--- config.mk ---
export PLATFORM = asap7
export DESIGN_NAME = idecode_useq
export DESIGN_NICKNAME = d
export VERILOG_FILES = /design/src/rtl/idecode_useq.sv
export SDC_FILE = /design/constraint.sdc
export NUM_CORES = 1
export LEC_CHECK = 0
export CAP_MARGIN = 20
export CORE_ASPECT_RATIO = 1.4
export CORE_UTILIZATION = 35
export CORNER = TC
export CTS_CLUSTER_SIZE = 16
export DETAILED_ROUTE_END_ITERATION = 7
export DONT_BUFFER_PORTS = 1
export SYNTH_ARGS = -nofsm -noshare
export SYNTH_HDL_FRONTEND = slang
export SYNTH_SLANG_ARGS = --single-unit
export TNS_END_PERCENT = 50
--- constraint.sdc ---
# times in ps, capacitances in fF
create_clock -name clk -period 790 [get_ports clk]
set_input_delay 118.5 -clock clk [delete_from_list [all_inputs] [get_ports clk]]
set_output_delay 118.5 -clock clk [all_outputs]
set_load 2 [all_outputs]
--- src/rtl/idecode_useq.sv ---
// Instruction decode micro-sequencer: accepts one fetch bundle and expands it
// into instr[25:24]+1 micro-ops, handing them to execute with registered outputs.
module idecode_useq (
    input  logic        clk,
    input  logic        rst,
    input  logic [49:0] fetch_idecode_interface,
    input  logic        flush_pipeline,
    input  logic        exec_ready,
    output logic        dec_ready,
    output logic [52:0] idecode_exec_interface
);

    typedef enum logic {IDLE, ISSUE} state_t;

    state_t      state_q, state_d;
    logic        valid_q, valid_d;
    logic [1:0]  upc_q, upc_d;
    logic        last_q, last_d;
    logic [7:0]  pc_q, pc_d;
    logic [7:0]  tgt_q, tgt_d;
    logic        pred_q, pred_d;
    logic [31:0] instr_q, instr_d;

    logic        fe_valid;
    logic [7:0]  fe_tgt;
    logic [7:0]  fe_pc;
    logic        fe_pred;
    logic [31:0] fe_instr;
    logic        at_end;
    logic        accept;

    assign fe_valid = fetch_idecode_interface[0];
    assign fe_tgt   = fetch_idecode_interface[8:1];
    assign fe_pc    = fetch_idecode_interface[16:9];
    assign fe_pred  = fetch_idecode_interface[17];
    assign fe_instr = fetch_idecode_interface[49:18];

    // instr[25:24] is N-1, i.e. the index of the final micro-op
    assign at_end    = (upc_q == instr_q[25:24]);
    assign dec_ready = (state_q == IDLE) || at_end;
    assign accept    = fe_valid && dec_ready && exec_ready && !flush_pipeline;

    always_comb begin
        state_d = state_q;
        valid_d = valid_q;
        upc_d   = upc_q;
        last_d  = last_q;
        pc_d    = pc_q;
        tgt_d   = tgt_q;
        pred_d  = pred_q;
        instr_d = instr_q;
        if (flush_pipeline) begin
            state_d = IDLE;
            valid_d = 1'b0;
            upc_d   = 2'd0;
            last_d  = 1'b0;
        end else if (exec_ready) begin
            if (accept) begin
                if (fe_instr != 32'd0) begin
                    state_d = ISSUE;
                    valid_d = 1'b1;
                    upc_d   = 2'd0;
                    last_d  = (fe_instr[25:24] == 2'd0);
                    pc_d    = fe_pc;
                    tgt_d   = fe_tgt;
                    pred_d  = fe_pred;
                    instr_d = fe_instr;
                end else begin
                    // all-zero instruction is a fetch bubble: nothing latched
                    state_d = IDLE;
                    valid_d = 1'b0;
                    last_d  = 1'b0;
                end
            end else if (state_q == ISSUE) begin
                if (!at_end) begin
                    upc_d  = upc_q + 2'd1;
                    last_d = ((upc_q + 2'd1) == instr_q[25:24]);
                end else begin
                    state_d = IDLE;
                    valid_d = 1'b0;
                    last_d  = 1'b0;
                end
            end
        end
    end

    always_ff @(posedge clk or negedge rst) begin
        if (!rst) begin
            state_q <= IDLE;
            valid_q <= 1'b0;
            upc_q   <= 2'd0;
            last_q  <= 1'b0;
            pc_q    <= 8'd0;
            tgt_q   <= 8'd0;
            pred_q  <= 1'b0;
            instr_q <= 32'd0;
        end else begin
            state_q <= state_d;
            valid_q <= valid_d;
            upc_q   <= upc_d;
            last_q  <= last_d;
            pc_q    <= pc_d;
            tgt_q   <= tgt_d;
            pred_q  <= pred_d;
            instr_q <= instr_d;
        end
    end

    assign idecode_exec_interface = {instr_q, tgt_q, pred_q, pc_q, last_q, upc_q, valid_q};

endmodule
Word level (Yosys, flattened, before mapping):

Index checks and enable logic that the tools add are counted.

* word-level logic and storage cells: 52
* register bits after elaboration: 54
* output and inout bits: 54
* input bits: 54

* multiplexer cells: 23
* $add $sub $neg: 1
* bitwise operators: 2
* equal/unequal tests: 4
* reductions and logical operators: 14

Operator list (number)
* nonzero test 32 bit: 1
* two-way mux 1 bit: 17
* two-way mux 2 bit: 6
* AND reduction 4 bit: 2
* inequality test 3 x 2 -> 1 bit (second input constant): 2
* nonzero test 3 bit: 2
* equality test 2 bit: 2
* logical AND 1 bit: 3
* AND reduction 3 bit: 1
* adder 2 x 1 -> 2 bit (second input constant): 1
* zero test 2 bit: 1
* NOT 1 bit: 2
* AND reduction 2 bit: 1
* nonzero test 2 bit: 1
* zero test 1 bit: 1
* logical OR 1 bit: 1

Depth between registers and ports, before layout:

Gate-level depths: netlist of the first run.

* depth in word-level cells: 8
* depth in mapped cells: 8
* mapped depth without buffers: 5

Worst setup path before layout of the first run:

Ideal clock, no wire load.

* kind: in2reg
* from: input fetch_idecode_interface[43]
* to: register instr_q[24]
* required time: 771.0 ps
* setup time: 19.0 ps
* arrival: 334.2 ps
* setup slack: 436.8 ps
* buffers on the path: 2
* stages: 7
* cells stage by stage: OR4x1 > OR5x1 > OR4x1 > BUFx3 > BUFx2 > AOI21x1 > AO21x1

* cells in the longest elaborated chain, start to end: 2

RTL lines
* start, declared: RTL line 6 `input logic [49:0] fetch_idecode_interface,`
* nonzero test 32 bit: RTL line 59 `if (fe_instr != 32'd0) begin`
* AND reduction 4 bit (no line)
* end signal, assigned: RTL line 105 `instr_q <= instr_d;`
* end, declared: RTL line 22 `logic [31:0] instr_q, instr_d;`

No other way between the ends.
A chain may end at the register's enable or synchronous reset.

Worst setup path after layout of the first run:

* from: input fetch_idecode_interface[43]
* to: register tgt_q[5]

* cells in the longest elaborated chain, start to end: 2

RTL lines
* nonzero test 32 bit: RTL line 59
* AND reduction 4 bit (no line)
* end signal, assigned: RTL line 103 `tgt_q <= tgt_d;`
* end, declared: RTL line 20 `logic [7:0] tgt_q, tgt_d;`

No other way between the ends.

==> results of run 1 <==
## routing by layer
metal	up-vias	wire length [µm]	global-route usage [%]	part of all wire, %
M1	907	-	-	-
M2	1390	259	11.5	30
M3	180	405	13.1	47
M4	78	81	2.89	9.5
M5	0	109	5.35	13
M6	0	0	0	0
M7	-	0	0	0
## area by class of cell
cell class / count / area, µm²
Fill cell: 569 / 64.5
Sequential cell: 54 / 20.5
Clock buffer: 7 / 0.656
Tie cell: 54 / 2.36
Inverter: 57 / 2.49
Multi-Input combinational cell: 138 / 14.3
Tap cell: 90 / 2.62
Timing Repair Buffer: 2 / 0.175
## cells in the final DEF (no fill, tap or decap), types with 2 or more instances in the layout
| cell type | synthesis | routed |
|---|---|---|
| NOR2x1 | 2 | 2 |
| BUFx2 | 14 | 2 |
| AND2x2 | 5 | 5 |
| NAND2x1 | 2 | 2 |
| AOI21x1 | 50 | 50 |
| BUFx3 | 6 | 2 |
| AO221x1 | 2 | 2 |
| INVx1 | 57 | 57 |
| TIEHIx1 | 1 | 54 |
| DFFASRHQNx1 | 54 | 54 |
| AO21x1 | 55 | 55 |
| AND3x1 | 3 | 3 |
| OR4x1 | 5 | 5 |
| XNOR2x2 | 2 | 2 |
| BUFx4 | 0 | 5 |
| OR5x1 | 4 | 4 |
## critical path: stages
cell     delay, ps
OR4x1           35
OR5x1           50
OR4x1          118
BUFx3           83
AOI21x1         25
AO21x1          22
## power groups by stage
stage          sequential, mW  clock, mW  combinational, mW
3_5_place_dp            0.124          0             0.0795
5_1_grt                 0.123     0.0408             0.0833
6_report                0.121     0.0373             0.0785
2_1_floorplan           0.121          0             0.0750
4_1_cts                 0.122     0.0385             0.0796
3_3_place_gp            0.123          0             0.0786
## stage by stage
stage                     hold WS (ps)  worst slack, ps
after floorplan                   66.5              437
after global placement            72.4              305
after detailed placement          72.7              297
after CTS                         31.1              359
after global routing              28.3              343
final                             32.7              352
## state kept, by name (all words and copies together) (netlist names)
| register | count |
|---|---|
| instr_q | 32 |
| pc_q | 8 |
| tgt_q | 8 |
| upc_q | 2 |
| last_q | 1 |
| pred_q | 1 |
| state_q | 1 |
| valid_q | 1 |
## worst max-delay path by stage
stage / to / depth (start not counted)
finish: tgt_q[5]$_DFFE_PN0P_ / 6
global route: tgt_q[5]$_DFFE_PN0P_ / 6
CTS: last_q$_DFFE_PN0P_ / 6
detailed placement: tgt_q[0]$_DFFE_PN0P_ / 6
global placement: instr_q[29]$_DFFE_PN0P_ / 6
floorplan: instr_q[24]$_DFFE_PN0P_ / 7
## kinds of logic (layout without fill, tap and decap cells)
kind of cell | count (synthesis) | count (layout) | share of synthesized area [%]
compound gates | 112 | 112 | 29.8
xor+xnor | 2 | 2 | 0.823
buf+inv | 78 | 66 | 10.7
flops | 54 | 54 | 52.5
other cells | 1 | 54 | 0.112
simple gates | 24 | 24 | 6.06
==> flow_summary.json, run 1 <==
{
  "syn_area_um2": 39.0,
  "cp-startpoint": "fetch_idecode_interface[43]",
  "cts_setup_buffers": 0,
  "maxCapViolations": 0,
  "design_area_um2": 43.1,
  "crit_type": "in -> reg",
  "wire_per_inst_um": 2.13,
  "timing.rr.end": "last_q$_DFFE_PN0P_",
  "cp.required_ps": 830,
  "arrival_ps": 478,
  "track_usage_pct": 6.62,
  "ant_nets": 0,
  "cts_sinks": 54,
  "numCtsBuffers": 5,
  "synth_cell_type_count": 24,
  "slew_violations": 0,
  "r2r_cells": 6,
  "dieArea_um2": 158,
  "synthTopCellsByArea": "DFFASRHQNx1 (53%), AOI21x1 (15%), AO21x1 (12%)",
  "drtPass1Iterations": 3,
  "rows": 45,
  "cts_tree": "built",
  "tightest_slew_ps": 229,
  "drc": 0,
  "final-hold-violation-count": 0,
  "die_y_um": 14.5,
  "p_total_mw": 0.237,
  "p_leak_nw": 22.0,
  "grt_max_degree": 55,
  "cts_resized": 0,
  "h-tree-depth": 2,
  "synthTopCellsByCount": "INVx1 (57), AO21x1 (55), DFFASRHQNx1 (54)",
  "skew_ps": 2.96,
  "drt-initial-drc-count": 61,
  "die_w_um": 10.9,
  "final_cells": 402,
  "rrSetupSlack_ps": 365,
  "place_hpwl_um": 631,
  "ys_ff_latch": 54,
  "cts.path.max_buffers": 2,
  "synth_top_area_share_pct": 52.5,
  "powerDensity_nw_per_um2": 5510,
  "seqPwrFrac_pct": 51.2,
  "ir_drop_v": 0.00118,
  "power_switching_share_pct": 37.2,
  "ys_warn_count": 1,
  "core_um2": 108,
  "cp_max_fo": 32,
  "fmax_mhz": 2280,
  "grt_pass1_vias": 2568,
  "grt_pass1_wl_um": 1320,
  "comb_power_share_pct": 33.1,
  "syn-instance-count": 271,
  "yosysTopAreaCell": "DFFASRHQNx1",
  "yosysMostFrequentCell": "INVx1",
  "io_buffers": 0,
  "slew_headroom_pct": 28.5,
  "rsz0062_at_grt": "no",
  "final_util_pct": 40.0,
  "cp-start-kind": "input pin",
  "r2r_start": "upc_q[0]$_DFFE_PN0P_",
  "hold_path_class": "in -> async",
  "setup_tns_ps": 0,
  "power_frac_clock_pct": 15.7,
  "setup_viol": 0,
  "overflow": 0,
  "synth_seq_area_share_pct": 52.5,
  "io_pins": 108,
  "wirelength_um": 856,
  "placedCellCount": 395,
  "syn-mean-instance-area_um2": 0.144,
  "p_switching_mw": 0.0883,
  "status": "finished clean",
  "start_util_pct": 36.2,
  "drive_gt1_share_pct": 6.73,
  "finalNetCount": 366,
  "async_flop_share_pct": 100,
  "intPower_mw": 0.149,
  "viasPerCell": 6.36,
  "syn_to_final_growth_pct": 10.5,
  "routed-via-count": 2555,
  "clk_pin_slew_ps": 27,
  "synth_ff_type": "DFFASRHQNx1",
  "placedInstanceArea_um2": 42.4,
  "num_antenna_cells": 0,
  "post-route-min-period_ps": 438,
  "cts_root_buf": "BUFx4",
  "cts_hold_buffers": 0,
  "post-route-period-util_pct": 55.5,
  "end_kind": "flip-flop",
  "gp_congestion": 0.533,
  "clk_latency_ps": 57
}
Power figures use the tool's default switching activity.
==> run 2, diff against run 1 <==
==> constraint.sdc (replaced) <==
# times in ps, capacitances in fF
create_clock -name clk -period 380 [get_ports clk]
set_input_delay 57 -clock clk [delete_from_list [all_inputs] [get_ports clk]]
set_output_delay 57 -clock clk [all_outputs]
set_load 2 [all_outputs]
==> flow_summary.json, run 2 (synthesized netlist as in run 1, its figures left out) <==
{
  "p_leak_nw": 26.2,
  "slew_headroom_pct": 25.7,
  "largestRegisters": "instr_q: 32 flops, pc_q: 8 flops, tgt_q: 8 flops",
  "finalNetCount": 418,
  "fmax_mhz": 3060,
  "cts_tree": "built",
  "viasPerCell": 6.14,
  "ir_drop_v": 0.00256,
  "slew_violations": 0,
  "routed-via-count": 2786,
  "maxCapViolations": 0,
  "track_usage_pct": 6.98,
  "post-route-min-period_ps": 327,
  "final_util_pct": 43.7,
  "cts_root_buf": "BUFx4",
  "num_antenna_cells": 0,
  "worst_path_most_repeated_cell": "AO21x1",
  "skew_ps": 4.18,
  "cts_resized": 0,
  "fillerInstances": 551,
  "ff_latch_area_um2": 20.5,
  "core_um2": 108,
  "post-route-period-util_pct": 85.9,
  "setup_tns_ps": 0,
  "placedCellCount": 397,
  "setup_viol": 0,
  "grt_pass1_wl_um": 1400,
  "final_common_cell": "INVx1",
  "drc": 0,
  "critical_path.slowest_cell": "DFFASRHQNx1",
  "place_hpwl_um": 633,
  "numCtsBuffers": 5,
  "arrival_ps": 369,
  "cp_top_family": "flip-flops",
  "io_buffers": 0,
  "final-hold-violation-count": 0,
  "wirelength_um": 897,
  "ant_nets": 0,
  "clk_pin_slew_ps": 28,
  "overflow": 0,
  "gp_congestion": 0.552,
  "die_w_um": 10.9,
  "rows": 45,
  "start_util_pct": 36.2,
  "multi_input_area_um2": 14.3,
  "cts_setup_buffers": 0,
  "status": "finished clean",
  "grt_max_degree": 55,
  "cp.required_ps": 422,
  "dieArea_um2": 158,
  "cp.buffers_inverters": 1,
  "clk_latency_ps": 58,
  "h-tree-depth": 2,
  "die_y_um": 14.5,
  "wire_per_inst_um": 1.98,
  "wl_m4_um": 67,
  "m2Wirelength_um": 269,
  "drive_gt1_share_pct": 20.1,
  "rsz0062_at_grt": "no",
  "dp_slack_ps": 60.0,
  "cts_sinks": 54,
  "grt_pass1_vias": 2803,
  "cts.path.max_buffers": 2,
  "cts_hold_buffers": 50,
  "final_cell_mix": "INVx1 (57), AO21x1 (55), DFFASRHQNx1 (54), TIEHIx1 (54), BUFx2 (52)",
  "top_register": "instr_q",
  "layout_setup_ws_ps": 53.4,
  "largest_reg_flops": 32,
  "cp_max_fo": 27,
  "cp-start-kind": "flip-flop",
  "p_total_mw": 0.508,
  "crit_type": "reg -> reg",
  "wl_m3_um": 467,
  "end_kind": "flip-flop",
  "drtPass1Iterations": 2,
  "powerDensity_nw_per_um2": 10800,
  "drt-initial-drc-count": 44,
  "hold_path_class": "in -> reg",
  "final_cells": 454,
  "tightest_slew_ps": 238,
  "crit_chain": "XNOR2x2, AO21x1, AND2x2, BUFx3, AOI21x1, AO21x1",
  "syn_to_final_growth_pct": 20.6,
  "max_stage_delay_ps": 81,
  "io_pins": 108
}
[run 2: cell types whose count changed in the layout (fill, tap and decap cells not counted), sizes merged]
cell	previous run	this run
BUF	9	61
[run 2: final cells by class]
class,instances,area share (%)
Inverter,57,5.30
Tie cell,54,5.02
Sequential cell,54,43.5
Tap cell,90,5.58
Clock buffer,7,1.40
Timing Repair Buffer,54,8.75
Multi-Input combinational cell,138,30.4
[run 2: path summary, 6_finish.rpt]
| kind | to | cells after the start | slack, ps | startpoint |
|---|---|---|---|---|
| min in group asynchronous | tgt_q[1]$_DFFE_PN0P_ | 1 | 43 | rst |
| min reg2reg | pc_q[7]$_DFFE_PN0P_ | 2 | 71 | pc_q[7]$_DFFE_PN0P_ |
| min | last_q$_DFFE_PN0P_ | 2 | 13 | fetch_idecode_interface[43] |
| max in group asynchronous | state_q$_DFFE_PN0P_ | 1 | 290 | rst |
| max reg2reg | instr_q[23]$_DFFE_PN0P_ | 6 | 53 | upc_q[0]$_DFFE_PN0P_ |
| max | instr_q[23]$_DFFE_PN0P_ | 6 | 53 | upc_q[0]$_DFFE_PN0P_ |
[run 2: metal layers]
layer	global-route usage, %	vias up
M3	14.9	186
M5	4.62	2
M1	-	1011
M7	0	-
M4	2.34	82
M2	12.2	1505
M6	0	0
[run 2: per-stage QoR]
step / cell area, µm² / hold WS, ps
after CTS: 47.0 / 11.3
after floorplan: 41.3 / 35.8
after detailed placement: 42.7 / 36.9
final: 47.0 / 13.4
after global placement: 42.7 / 36.8
after global routing: 47.0 / 9.84
[run 2: power breakdown]
part	switching [mW]	internal (mW)
registers	0.0407	0.212
clock network	0.0489	0.0293
logic	0.101	0.0756
total	0.191	0.317
==> run 3, diff against run 2 <==
==> constraint.sdc (replaced) <==
# times in ps, capacitances in fF
create_clock -name clk -period 380 [get_ports clk]
set_input_delay 57 -clock clk [delete_from_list [all_inputs] [get_ports clk]]
set_output_delay 57 -clock clk [all_outputs]
set_load 0.5 [all_outputs]
==> flow_summary.json, run 3 (synthesized netlist as in run 1, its figures left out) <==
{
  "multi_input_area_um2": 14.3,
  "cts_setup_buffers": 0,
  "dp_slack_ps": 61.3,
  "final_cell_mix": "INVx1 (57), AO21x1 (55), DFFASRHQNx1 (54), TIEHIx1 (54), BUFx2 (51)",
  "crit_chain": "XNOR2x2, AO21x1, AND2x2, BUFx3, AOI21x1, AO21x1",
  "hold_path_class": "in -> reg",
  "wire_per_inst_um": 1.98,
  "routed-via-count": 2791,
  "arrival_ps": 359,
  "final_common_cell": "INVx1",
  "place_hpwl_um": 646,
  "cts_root_buf": "BUFx4",
  "start_util_pct": 36.2,
  "p_leak_nw": 26.5,
  "clk_latency_ps": 59,
  "setup_tns_ps": 0,
  "wirelength_um": 901,
  "setup_viol": 0,
  "drtPass1Iterations": 3,
  "clk_pin_slew_ps": 28,
  "slew_headroom_pct": 19.0,
  "status": "finished clean",
  "ff_latch_area_um2": 20.5,
  "gp_congestion": 0.568,
  "num_antenna_cells": 0,
  "tightest_slew_ps": 259,
  "largestRegisters": "instr_q: 32 flops, pc_q: 8 flops, tgt_q: 8 flops",
  "cts.path.max_buffers": 2,
  "powerDensity_nw_per_um2": 10500,
  "grt_max_degree": 55,
  "io_buffers": 0,
  "drt-initial-drc-count": 77,
  "critical_path.slowest_cell": "DFFASRHQNx1",
  "slew_violations": 0,
  "track_usage_pct": 7.00,
  "ant_nets": 0,
  "skew_ps": 3.93,
  "syn_to_final_growth_pct": 21.2,
  "final-hold-violation-count": 0,
  "cts_resized": 0,
  "worst_path_most_repeated_cell": "AO21x1",
  "core_um2": 108,
  "cts_sinks": 54,
  "maxCapViolations": 0,
  "overflow": 0,
  "io_pins": 108,
  "numCtsBuffers": 5,
  "grt_pass1_wl_um": 1410,
  "largest_reg_flops": 32,
  "cp_max_fo": 27,
  "rows": 45,
  "dieArea_um2": 158,
  "finalNetCount": 418,
  "top_register": "instr_q",
  "drive_gt1_share_pct": 20.3,
  "die_w_um": 10.9,
  "design_area_um2": 47.3,
  "drc": 0,
  "layout_setup_ws_ps": 62.9,
  "max_stage_delay_ps": 83,
  "rsz0062_at_grt": "no",
  "viasPerCell": 6.13,
  "crit_type": "reg -> reg",
  "cts_tree": "built",
  "ir_drop_v": 0.00204,
  "die_y_um": 14.5,
  "fillerInstances": 540,
  "grt_pass1_vias": 2792,
  "placedInstanceArea_um2": 42.6,
  "post-route-period-util_pct": 83.4,
  "end_kind": "flip-flop",
  "post-route-min-period_ps": 317,
  "cp.required_ps": 422,
  "h-tree-depth": 2,
  "p_total_mw": 0.497,
  "fmax_mhz": 3150,
  "cp-start-kind": "flip-flop"
}
[run 3: cell count changes in the layout (fill, tap and decap cells not counted)]
cell    change
BUFx6f      -1
BUFx2       -1
BUFx8       +1
BUFx10      +1
BUFx3       +1
[run 3: per-stage QoR]
step / hold slack, ps / utilization, % / std cells
floorplan: 35.8 / - / 324
finish: 13.0 / 43.9 / 455
CTS: 11.9 / 43.9 / 455
global placement: 36.8 / 39.6 / 397
global route: 10.1 / 43.9 / 455
detailed placement: 36.7 / 39.6 / 397
[run 3: area by class of cell]
class,count,area share (%)
clock buffer,8,2.04
multi-input combinational,138,30.2
tie,54,5.00
timing repair buffer,54,8.58
sequential,54,43.3
inverter,57,5.28
tap,90,5.55
[run 3: timing repair]
| action | 4_1_cts | 5_1_grt |
|---|---|---|
| setup endpoints to repair | 0 | 0 |
| hold endpoints to repair | 103 | 0 |
| hold buffers | 50 | 0 |
[run 3: worst max-delay path: cells and delay by family (launching register included)]
kind                   cells  cell delay (ps)
buffers and inverters      1               54
AO/OA/AOI/OAI              3               78
AND/OR/NAND/NOR            1               34
XOR/XNOR                   1               46
flip-flops                 1               83
[run 3: path summary, 6_finish.rpt]
check | startpoint | end | slack, ps | depth (start not counted)
setup / recovery | upc_q[0]$_DFFE_PN0P_ | instr_q[24]$_DFFE_PN0P_ | 63 | 6
max in group asynchronous | rst | instr_q[0]$_DFFE_PN0P_ | 281 | 1
hold reg to reg | valid_q$_DFFE_PN0P_ | valid_q$_DFFE_PN0P_ | 68 | 2
min in group asynchronous | rst | tgt_q[4]$_DFFE_PN0P_ | 35 | 1
setup reg to reg | upc_q[0]$_DFFE_PN0P_ | instr_q[24]$_DFFE_PN0P_ | 63 | 6
hold / removal | fetch_idecode_interface[43] | last_q$_DFFE_PN0P_ | 13 | 2
[run 3: report_power, final]
group	switching [mW]	internal, mW	total, mW
combinational	0.0729	0.0750	0.148
clock	0.0507	0.0464	0.0971
sequential	0.0397	0.212	0.252
total	0.163	0.333	0.497
[run 3: routing by layer]
metal  track usage, %  wire (µm)  share of wire (%)  up-vias
M1                  -          -                  -     1012
M4               2.44         82                9.1       77
M6                  0          0                  0        0
M7                  0          0                  0        -
M3               15.2        465                 52      197
M2               12.4        264                 29     1505
M5               4.12         88                9.8        0
